$ cat src/rtl/sel8_pkg.sv
// Shared widths and FSM state encoding for the sel8_scan block.
package sel8_pkg;
  localparam int SEL_W  = 3;
  localparam int DATA_W = 8;

  typedef enum logic [1:0] {
    IDLE = 2'd0,
    SCAN = 2'd1,
    DONE = 2'd2
  } state_t;
endpackage

$ cat src/rtl/sel8_prescaler.sv
// Step-tick generator: while enabled, pulses tick once every DIV cycles.
// Counter restarts from zero on clear so every scan step is a full DIV long.
module sel8_prescaler #(
  parameter int DIV = 4
) (
  input  logic clk,
  input  logic rst,
  input  logic clear,
  input  logic en,
  output logic tick
);
  localparam int CW = (DIV > 1) ? $clog2(DIV) : 1;

  logic [CW-1:0] cnt;

  assign tick = en && (cnt == CW'(DIV - 1));

  // Explicit wrap on tick keeps non-power-of-two divisors exact.
  always_ff @(posedge clk) begin
    if (rst || clear) begin
      cnt <= '0;
    end else if (en) begin
      cnt <= tick ? '0 : cnt + CW'(1);
    end
  end
endmodule

$ cat src/rtl/sel8_scan.sv
// Captures a word on start and walks sel 0..7 over it with EN high, then pulses done.
// Optional macro SEL8_SCAN_PRESCALE_EN stretches each step to PRESCALE_DIV cycles.
module sel8_scan
  import sel8_pkg::*;
#(
  parameter int PRESCALE_DIV = 4
) (
  input  logic              clk,
  input  logic              rst,
  input  logic              start,
  input  logic              stop,
  input  logic [DATA_W-1:0] data_in,
  output logic [DATA_W-1:0] word_out,
  output logic [SEL_W-1:0]  sel,
  output logic              EN,
  output logic              busy,
  output logic              done
);
  state_t state;
  logic   step;

  if (PRESCALE_DIV < 2 || PRESCALE_DIV > 16) begin : g_bad_div
    $error("sel8_scan: PRESCALE_DIV must be within 2..16");
  end

`ifdef SEL8_SCAN_PRESCALE_EN
  logic pre_clear;

  assign pre_clear = ((state == IDLE) && start && !stop) || ((state == SCAN) && stop);

  sel8_prescaler #(
    .DIV (PRESCALE_DIV)
  ) u_prescaler (
    .clk   (clk),
    .rst   (rst),
    .clear (pre_clear),
    .en    (state == SCAN),
    .tick  (step)
  );
`else
  assign step = 1'b1;
`endif

  always_ff @(posedge clk) begin
    if (rst) begin
      state    <= IDLE;
      word_out <= '0;
      sel      <= '0;
      EN       <= 1'b0;
      busy     <= 1'b0;
      done     <= 1'b0;
    end else begin
      case (state)
        IDLE: begin
          done <= 1'b0;
          // stop dominates a simultaneous start
          if (start && !stop) begin
            word_out <= data_in;
            sel      <= '0;
            EN       <= 1'b1;
            busy     <= 1'b1;
            state    <= SCAN;
          end
        end
        SCAN: begin
          if (stop) begin
            sel   <= '0;
            EN    <= 1'b0;
            busy  <= 1'b0;
            state <= IDLE;
          end else if (step) begin
            if (sel == {SEL_W{1'b1}}) begin
              sel   <= '0;
              EN    <= 1'b0;
              busy  <= 1'b0;
              done  <= 1'b1;
              state <= DONE;
            end else begin
              sel <= sel + SEL_W'(1);
            end
          end
        end
        DONE: begin
          done  <= 1'b0;
          state <= IDLE;
        end
        default: begin
          sel   <= '0;
          EN    <= 1'b0;
          busy  <= 1'b0;
          done  <= 1'b0;
          state <= IDLE;
        end
      endcase
    end
  end
endmodule

$ cat config.mk
export PLATFORM = ihp-sg13g2
export DESIGN_NAME = sel8_scan
export DESIGN_NICKNAME = d
export VERILOG_FILES = /design/src/rtl/sel8_pkg.sv /design/src/rtl/sel8_prescaler.sv /design/src/rtl/sel8_scan.sv
export SDC_FILE = /design/constraint.sdc
export NUM_CORES = 1
export LEC_CHECK = 0
export BUFFER_PORTS_ARGS = -buffer_cell sg13g2_buf_2
export CAP_MARGIN = 25
export CORE_AREA = 24 24 87 90
export CTS_CLUSTER_DIAMETER = 30
export DETAILED_ROUTE_END_ITERATION = 6
export DIE_AREA = 0 0 111 114
export GPL_ROUTABILITY_DRIVEN = 0
export SYNTH_ARGS = -nofsm -noshare
export SYNTH_HDL_FRONTEND = slang
export SYNTH_SLANG_ARGS = --single-unit
$ cat constraint.sdc
create_clock -name clk -period 0.82 [get_ports clk]
set_clock_uncertainty 0.1 [all_clocks]
set_input_delay 0.205 -clock clk [delete_from_list [all_inputs] [get_ports clk]]
set_output_delay 0.205 -clock clk [all_outputs]
set_load 0.005 [all_outputs]
Word level (Yosys, flattened, before mapping)
Cells that the tools add are included.
{ "classes": {"n_addsub": 1, "eq_ne": 5, "muxes": 12, "bitwise": 3, "n_reduce_logical": 9} }
{ "ops": {"columns": ["op", "count"], "rows": [
  ["2-to-1 mux 3 bit", 3],
  ["one-hot mux 3 bit (3 select lines)", 1],
  ["AND reduction 2 bit", 4],
  ["2-to-1 mux 2 bit", 3],
  ["one-hot mux 2 bit (2 select lines)", 1],
  ["adder 3 x 1 -> 3 bit, second input constant", 1],
  ["equality test 3 bit, second input constant", 1],
  ["2-to-1 mux 1 bit", 3],
  ["!= test 3 bit, second input constant", 1],
  ["inverter 1 bit", 3],
  ["one-hot mux 1 bit (3 select lines)", 1],
  ["AND reduction 3 bit", 1],
  ["equality test 2 x 1 -> 1 bit, second input constant", 1],
  ["equality test 2 bit, second input constant", 1],
  ["zero test 2 bit", 1],
  ["!= test 2 bit, second input constant", 1],
  ["OR reduction 2 bit", 1],
  ["logical AND 1 bit", 1],
  ["zero test 1 bit", 1]
]} }
{ "word_totals": {"ff_bits": 15, "inputBits": 12, "output_inout_bits": 14, "wordCells": 35} }

Depth between registers and ports, before layout
Gate-level depths: netlist of the first run.
{ "logic_depth": {"ltp_word": 4, "ltp_mapped": 5, "mapped_depth_nobuf": 4} }

Least setup slack after synthesis of the first run
OpenSTA, ideal clock, no wires.
{ "synth_path": {"path_type": "input port to flip-flop", "from": "input start", "to": "register word_out[0]", "setup_ps": 127, "arrival_time_ps": 610, "required_ps": 593, "setup_slack_ps": -16, "path_stages": 5, "n_path_buf": 1, "path_cell_list": "nor2b_2 > and2_1 > buf_8 > nand2_2 > a21oi_2"} }
{ "synth_between": {"elab_chain_len": 2} }
{ "synth_lines": {"columns": ["item", "line", "text"], "rows": [
  ["from (decl)", "sel8_scan.sv:10", "input logic start,"],
  ["logical AND 1 bit", "sel8_scan.sv:57", "if (start && !stop) begin"],
  ["AND reduction 2 bit (no line)", null, null],
  ["to (signal assigned)", "sel8_scan.sv:58", "word_out <= data_in;"],
  ["to (decl)", "sel8_scan.sv:13", "output logic [DATA_W-1:0] word_out,"]
]} }
No other way between the ends.
A chain may end at the register's enable or synchronous reset.

Final worst setup path of the first run
{ "layout_path": {"from": "register sel[1]", "to": "output sel[1]"} }
{ "layout_lines": {"columns": ["item", "line", "text"], "rows": [
  ["from (decl)", "sel8_scan.sv:14", "output logic [SEL_W-1:0] sel,"],
  ["from (signal assigned)", "sel8_scan.sv:79", "sel <= sel + SEL_W'(1);"]
]} }
No word-level cell between the ends.

==> results of run 1 <==
## synth_stat cells
| cell type | count | area (um2) |
|---|---|---|
| dfrbpq_1 | 15 | 734.8 |
| nand2_1 | 11 | 79.83 |
| nand2_2 | 9 | 97.98 |
| a21oi_2 | 8 | 116.1 |
| a21oi_1 | 5 | 45.36 |
| nor2_1 | 4 | 29.03 |
| a22oi_1 | 2 | 21.70 |
| and2_1 | 2 | 18.14 |
| buf_1 | 2 | 14.52 |
| nand2b_1 | 2 | 18.14 |
| nor4_1 | 2 | 21.77 |
| buf_8 | 1 | 23.59 |
| inv_1 | 1 | 5.443 |
| nand3_1 | 1 | 9.072 |
| nor2_2 | 1 | 10.89 |
| nor2b_2 | 1 | 12.70 |
| nor3_1 | 1 | 9.072 |
| tiehi | 1 | 7.258 |
| xnor2_1 | 1 | 14.52 |
| xor2_1 | 1 | 14.52 |
## report_power, final
part | internal, mW | total, mW | switching, mW
logic | 0.0705 | 0.140 | 0.0695
registers | 1.02 | 1.03 | 0.00795
clock network | 0.124 | 0.290 | 0.166
total | 1.21 | 1.46 | 0.243
## what timing repair did
action	in CTS	in global routing
setup endpoints to repair	14	24
pin swaps	6	3
gates cloned	0	0
gates resized for setup	6	15
setup buffers	3	2
## flip-flops by register name, indices dropped and copies added, names as in the netlist
signal	flops
busy	1
word_out	8
state	2
done	1
sel	3
## critical path, cell delays in order (launching register included)
cell and delay (ns):
dfrbpq_1 0.19, buf_2 0.08, buf_2 0.08
## metal layers
metal,routed length [um],vias to the layer above
Metal2,1411,235
Metal4,23,0
Metal1,-,361
Metal5,0,-
Metal3,1254,4
## worst paths after layout
| path | cells past startpoint | start | end |
|---|---|---|---|
| setup / recovery | 2 | sel[1] | sel[1] |
| hold / removal | 2 | rst | busy |
| setup reg to reg | 6 | state[1] | word_out[2] |
| hold reg to reg | 2 | word_out[0] | word_out[0] |
## layout make-up
type,count,share of cell area
clock buffers,5,0.02354
clock inverters,1,0.002825
inverters,1,0.002825
multi-input cells,51,0.2787
flip-flops and latches,15,0.3879
tie cells,15,0.05650
repair buffers,47,0.2476
## logic make-up (layout without fill, tap and decap cells)
group / count (synthesis) / count (layout) / share of synthesized area
simple gates: 34 / 34 / 0.2351
compound gates: 15 / 15 / 0.1404
flops: 15 / 15 / 0.5633
buf+inv: 4 / 54 / 0.03338
xor+xnor: 2 / 2 / 0.02225
other cells: 1 / 15 / 0.005564
## through the flow
step                      hold slack, ns  power [mW]
after floorplan                   0.1549       1.098
after global placement            0.1938       1.166
after detailed placement          0.1974       1.169
after CTS                        0.06248       1.463
after global routing             0.05474       1.532
final                            0.06674       1.459
==> impl_metrics.py, run 1 <==
metrics = {
    "run_status": {
        "run_status": "finished, violations left",
        "violations": "negative setup slack",
    },
    "floorplan": {
        "rows": 16,
        "die_x_um": 111,
        "start_util": 0.3430,
        "die_y_um": 114,
        "die_area_mm2": 0.01265,
        "core-area_mm2": 0.003803,
        "io_pins": 26,
        "nWellTaps": 0,
    },
    "yosys": {
        "synth_seq_cells": 15,
        "ys_seq_area_frac": 0.5633,
        "synth.distinct_cells": 20,
        "avgSynthCellArea_um2": 18.37,
        "synth_cells": 71,
        "synth_area_mm2": 0.001305,
        "yosysWarnings": 1,
    },
    "global_route": {
        "grt_max_degree": 9,
        "grt.overflow.total": 0,
        "metal3_usage": 0.05598,
        "grt_pass1_vias": 667,
        "grt_use_metal4": 0,
        "top_usage_layer": "Metal2",
        "track_usage": 0.03303,
        "antenna_found_initial": 0,
        "metal2_usage": 0.07906,
        "grt_pass1_wl_mm": 4.276,
    },
    "timing": {
        "fmax_ghz": 1.185,
        "tns_ns": -0.1355,
        "period_share": 1.029,
        "min_period_ns": 0.8438,
        "setup_slack_ns": -0.02376,
        "drv_fanout": 0,
        "slew_viol_final": 0,
        "relSlewSlack": 0.9426,
        "hold_viol": 0,
        "grt_setup_unrepaired": "yes",
        "tightest_slew_ns": 0.1439,
        "setup-violations-final": 11,
    },
    "final_layout": {
        "multiInputGateArea_um2": 537.1,
        "antenna_cells": 0,
        "final_util": 0.5067,
        "final_cell_mix": "buf_2, tiehi, nand2_2",
        "final_common_cell": "buf_2",
        "instances_no_fill": 135,
        "synthToLayoutAreaGrowth_pct": 47.70,
        "final-seq-area_um2": 747.5,
        "num-fill-cells": 235,
        "drive_gt1_frac": 0.5407,
        "final_area_mm2": 0.001927,
        "final_nets": 148,
    },
    "drt": {
        "dr.pass1.iters": 3,
        "vias": 600,
        "wl_per_cell_um": 19.92,
        "dr.first_iter.drc_count": 25,
        "drt_wl_total_mm": 2.689,
        "postRouteAntennaNets": 0,
        "vias_per_cell": 4.444,
        "drc": 0,
    },
    "clock_network": {
        "clock_latency_ns": 0.19,
        "root_buffer": "buf_2",
        "clk_pin_slew_ns": 0.05,
        "cts_tree": "done",
        "cts_sinks": 15,
        "cts_buffers": 5,
        "cts_hold_buffers": 0,
        "cts_max_path_buffers": 2,
        "cts.htree.levels": 2,
    },
    "critical_path": {
        "crit_type": "register to output pin",
        "worstPathRequired_ns": 0.51,
        "critical_path_arrival_ns": 0.54,
        "crit_fanout": 3,
        "end_kind": "output pin",
        "start_kind": "register",
        "reg2reg_slack_ns": -0.02,
    },
    "place": {
        "portBuffers": 25,
        "placed_cells": 124,
        "hpwl_mm": 2.106,
        "pre_cts_ws_ns": -0.1124,
        "placed_cell_area_mm2": 0.001760,
    },
    "power_and_ir_drop": {
        "pwr_density_cell_mw_per_mm2": 756.9,
        "p_leak_nw": 128.5,
        "ir_worst_vdd_mv": 6.457,
    },
    "min_path": {
        "hp-class": "input pin to register",
    },
    "run": {
        "drv_cap": 0,
    },
}
Power figures use the tool's default switching activity.
==> inputs of run 2 (changes only) <==
REMOVE_ABC_BUFFERS = 1   (was not set)
==> impl_metrics.py, run 2 (same netlist as run 1, synthesis figures left out) <==
metrics = {
    "run_status": {
        "run_status": "finished, violations left",
        "violations": "negative setup slack",
    },
    "global_route": {
        "grt_use_metal4": 0,
        "grt_pass1_wl_mm": 4.442,
        "metal2_usage": 0.07597,
        "grt_pass1_vias": 731,
        "antenna_found_initial": 0,
        "top_usage_layer": "Metal2",
        "metal3_usage": 0.06081,
        "grt_max_degree": 9,
        "grt.overflow.total": 0,
        "track_usage": 0.03377,
    },
    "floorplan": {
        "start_util": 0.3430,
        "io_pins": 26,
        "nWellTaps": 0,
        "die_area_mm2": 0.01265,
        "rows": 16,
        "die_y_um": 114,
        "die_x_um": 111,
        "core-area_mm2": 0.003803,
    },
    "power_and_ir_drop": {
        "p_int_mw": 1.223,
        "p_comb_frac": 0.102,
        "totalPowerFinal_mw": 1.472,
        "power_switching_uw": 249.0,
        "p_sw_frac": 0.1691,
        "seqPwrFrac": 0.701,
        "p_clk_frac": 0.197,
        "pwr_density_cell_mw_per_mm2": 738.4,
        "ir_worst_vdd_mv": 6.431,
        "p_leak_nw": 124.9,
    },
    "drt": {
        "dr.pass1.iters": 4,
        "vias": 633,
        "vias_per_cell": 4.654,
        "postRouteAntennaNets": 0,
        "wl_per_cell_um": 20.33,
        "drt_wl_total_mm": 2.765,
        "dr.first_iter.drc_count": 16,
        "drc": 0,
    },
    "timing": {
        "hold_slack_ns": 0.08615,
        "drv_fanout": 0,
        "hold_viol": 0,
        "grt_setup_unrepaired": "yes",
        "relSlewSlack": 0.9553,
        "slew_viol_final": 0,
        "setup-violations-final": 15,
        "tightest_slew_ns": 0.1121,
        "fmax_ghz": 1.163,
        "min_period_ns": 0.8597,
        "setup_slack_ns": -0.03972,
        "period_share": 1.048,
        "tns_ns": -0.4437,
    },
    "run": {
        "drv_cap": 0,
    },
    "clock_network": {
        "cts_tree": "done",
        "root_buffer": "buf_2",
        "cts_buffers": 5,
        "clock_latency_ns": 0.18,
        "cts.htree.levels": 2,
        "cts_sinks": 15,
        "cts_max_path_buffers": 2,
        "clk_pin_slew_ns": 0.05,
    },
    "place": {
        "hpwl_mm": 2.130,
        "placed_cells": 121,
        "pre_cts_ws_ns": -0.1229,
        "placed_cell_area_mm2": 0.001731,
        "portBuffers": 25,
    },
    "final_layout": {
        "final_common_cell": "buf_2",
        "final_util": 0.5243,
        "final_area_mm2": 0.001994,
        "reg_top3": "word_out: 8 flops, sel: 3 flops, state: 2 flops",
        "final_nets": 149,
        "largest_register": "word_out",
        "largest_reg_flops": 8,
        "instances_no_fill": 136,
        "synthToLayoutAreaGrowth_pct": 52.85,
        "drive_gt1_frac": 0.6176,
        "antenna_cells": 0,
        "final_cell_mix": "buf_2, nand2_2, tiehi",
    },
    "min_path": {
        "min_from": "rst",
        "hp-class": "input pin to register",
    },
    "critical_path": {
        "r2r_start": "state[1]",
        "start_kind": "register",
        "critical_path_arrival_ns": 0.83,
        "end_kind": "register",
        "worstPathRequired_ns": 0.79,
        "crit_fanout": 5,
        "crit_type": "register to register",
        "crit_start": "state[1]",
    },
}
## run 2: changes by cell type in the layout (fill, tap and decap cells not counted), sizes merged
cell / previous run / this run
buf: 52 / 53
## run 2: cell type report
| class | instances | area, um2 |
|---|---|---|
| tie | 15 | 108.9 |
| inverter | 1 | 5.443 |
| sequential | 15 | 754.8 |
| fill | 224 | 1809 |
| timing repair buffer | 48 | 508.0 |
| clock buffer | 5 | 45.36 |
| multi-input combinational | 51 | 566.1 |
| clock inverter | 1 | 5.443 |
## run 2: worst paths after layout
check / to / slack, ns / cells after the start
setup / recovery: word_out[4] / -0.04 / 6
hold / removal: word_out[6] / 0.09 / 2
setup reg to reg: word_out[4] / -0.04 / 6
hold reg to reg: word_out[6] / 0.20 / 2
## run 2: repair_timing
item                       CTS  global route
pin swaps                   17             5
setup buffers                8             1
hold buffers                 0             0
setup endpoints to repair   15            29
resized for setup           18            15
## run 2: critical path, stage by stage (launching register included)
cell      delay (ns)
dfrbpq_2        0.19
nor2_2          0.10
buf_1           0.10
nand2_2         0.07
buf_8           0.10
nand2_2         0.04
a21oi_2         0.04
## run 2: power by group through the flow
stage          Sequential (mW)  Clock (mW)  Combinational, mW
5_1_grt                   1.03       0.350              0.166
3_3_place_gp              1.04           0              0.127
3_5_place_dp              1.04           0              0.129
4_1_cts                   1.03       0.307              0.149
6_report                  1.03       0.289              0.150
2_1_floorplan             1.04           0             0.0486
## run 2: routing by layer
layer | wire length (um) | up-vias | part of all wire
Metal4 | 0 | 0 | 0
Metal3 | 1388 | 0 | 0.50
Metal2 | 1377 | 273 | 0.50
Metal1 | - | 360 | -
Metal5 | 0 | - | 0
==> inputs of run 3 (changes only) <==
==> constraint.sdc (replaced) <==
create_clock -name clk -period 0.82 [get_ports clk]
set_clock_uncertainty 0.1 [all_clocks]
set_input_delay 0.205 -clock clk [delete_from_list [all_inputs] [get_ports clk]]
set_output_delay 0.205 -clock clk [all_outputs]
set_load 0.1 [all_outputs]
==> impl_metrics.py, run 3 (same netlist as run 1, synthesis figures left out) <==
metrics = {
    "timing": {
        "tns_ns": -0.2286,
        "min_period_ns": 0.8599,
        "setup_slack_ns": -0.03987,
        "hold_slack_ns": 0.08138,
        "hold_viol": 0,
        "period_share": 1.049,
        "grt_setup_unrepaired": "yes",
        "fmax_ghz": 1.163,
        "drv_fanout": 0,
        "setup-violations-final": 14,
        "relSlewSlack": 0.9426,
        "tightest_slew_ns": 0.1440,
        "slew_viol_final": 0,
    },
    "drt": {
        "vias_per_cell": 4.607,
        "drt_wl_total_mm": 2.992,
        "wl_per_cell_um": 21.37,
        "dr.first_iter.drc_count": 40,
        "postRouteAntennaNets": 0,
        "vias": 645,
        "dr.pass1.iters": 4,
        "drc": 0,
    },
    "final_layout": {
        "drive_gt1_frac": 0.6143,
        "synthToLayoutAreaGrowth_pct": 86.93,
        "largest_reg_flops": 8,
        "final_common_cell": "buf_2",
        "num-fill-cells": 194,
        "antenna_cells": 0,
        "final_area_mm2": 0.002439,
        "final_nets": 153,
        "final_util": 0.6412,
        "reg_top3": "word_out: 8 flops, sel: 3 flops, state: 2 flops",
        "largest_register": "word_out",
        "final_cell_mix": "buf_2, nand2_2, tiehi, buf_1, dfrbpq_2",
    },
    "global_route": {
        "grt_pass1_vias": 702,
        "grt_pass1_wl_mm": 4.456,
        "track_usage": 0.03377,
        "grt_max_degree": 9,
        "antenna_found_initial": 0,
        "grt.overflow.total": 0,
    },
    "min_path": {
        "hp-class": "input pin to register",
        "holdPathStages": 3,
        "worstHoldEndpoint": "word_out[7]",
        "min_from": "data_in[7]",
    },
    "critical_path": {
        "rr_endpoint": "word_out[0]",
        "crit_fanout": 2,
        "crit_type": "register to output pin",
        "r2r_cells": 6,
        "worstPathRequired_ns": 0.51,
        "reg2reg_slack_ns": -0.02,
        "start_kind": "register",
        "critical_path_arrival_ns": 0.55,
        "r2r_start": "state[1]",
        "end_kind": "output pin",
    },
    "floorplan": {
        "io_pins": 26,
        "die_area_mm2": 0.01265,
        "nWellTaps": 0,
        "rows": 16,
        "die_y_um": 114,
        "die_x_um": 111,
        "core-area_mm2": 0.003803,
        "start_util": 0.3430,
    },
    "clock_network": {
        "cts_sinks": 15,
        "clock_latency_ns": 0.19,
        "cts_hold_buffers": 0,
        "cts_max_path_buffers": 2,
        "root_buffer": "buf_2",
        "cts.htree.levels": 2,
        "cts_buffers": 5,
        "clk_pin_slew_ns": 0.05,
        "cts_tree": "done",
    },
    "power_and_ir_drop": {
        "pwr_density_cell_mw_per_mm2": 674.3,
        "p_leak_nw": 112.5,
        "ir_worst_vdd_mv": 9.896,
    },
    "place": {
        "placed_cell_area_mm2": 0.001776,
        "portBuffers": 25,
        "hpwl_mm": 2.110,
    },
    "run_status": {
        "run_status": "finished, violations left",
        "violations": "negative setup slack",
    },
    "run": {
        "drv_cap": 0,
    },
}
==> run 3: layout make-up <==
cell class | instances | area (um2) | area share
repair buffers | 52 | 950.7 | 0.3899
flip-flops and latches | 15 | 760.2 | 0.3118
multi-input cells | 51 | 562.5 | 0.2307
tie cells | 15 | 108.9 | 0.04464
clock buffers | 5 | 45.36 | 0.01860
clock inverters | 1 | 5.443 | 0.002232
inverters | 1 | 5.443 | 0.002232
==> run 3: repair_timing <==
| item | in CTS | in global routing |
|---|---|---|
| pin swaps | 10 | 21 |
| setup buffers | 5 | 7 |
| gates cloned | 0 | 0 |
| setup endpoints to repair | 25 | 29 |
| resized for setup | 52 | 18 |
==> run 3: report_power, final <==
group          internal (mW)  switching [mW]
combinational          0.142           0.163
clock                  0.124           0.174
sequential              1.02          0.0169
total                   1.29           0.355
==> run 3: critical path, stage by stage, from the launching register on <==
cell and delay, ns:
dfrbpq_2 0.20, buf_8 0.08, buf_16 0.08
==> run 3: worst max path at each step <==
stage	start	end	slack, ns	cells past startpoint
after detailed placement	start	word_out[3]	-0.12	6
after global placement	stop	word_out[6]	-0.11	6
after CTS	sel[0]	sel[0]	-0.04	2
after global routing	sel[0]	sel[0]	-0.09	2
after floorplan	sel[0]	busy	-0.38	4
final	sel[0]	sel[0]	-0.04	2
==> run 3: per-stage QoR <==
step | setup slack, ns | total power, mW | cells
6_report | -0.03987 | 1.644 | 140
5_1_grt | -0.09368 | 1.710 | 140
4_1_cts | -0.03989 | 1.611 | 133
3_5_place_dp | -0.1181 | 1.256 | 122
3_3_place_gp | -0.1099 | 1.253 | 122
2_1_floorplan | -0.3837 | 1.172 | 82
==> run 3: routing by layer <==
layer	GRT usage	wire length [um]	vias up	part of all wire
Metal5	0	0	-	0
Metal4	0	30	0	0.010
Metal3	0.05826	1371	2	0.46
Metal2	0.07944	1590	275	0.53
Metal1	-	-	368	-
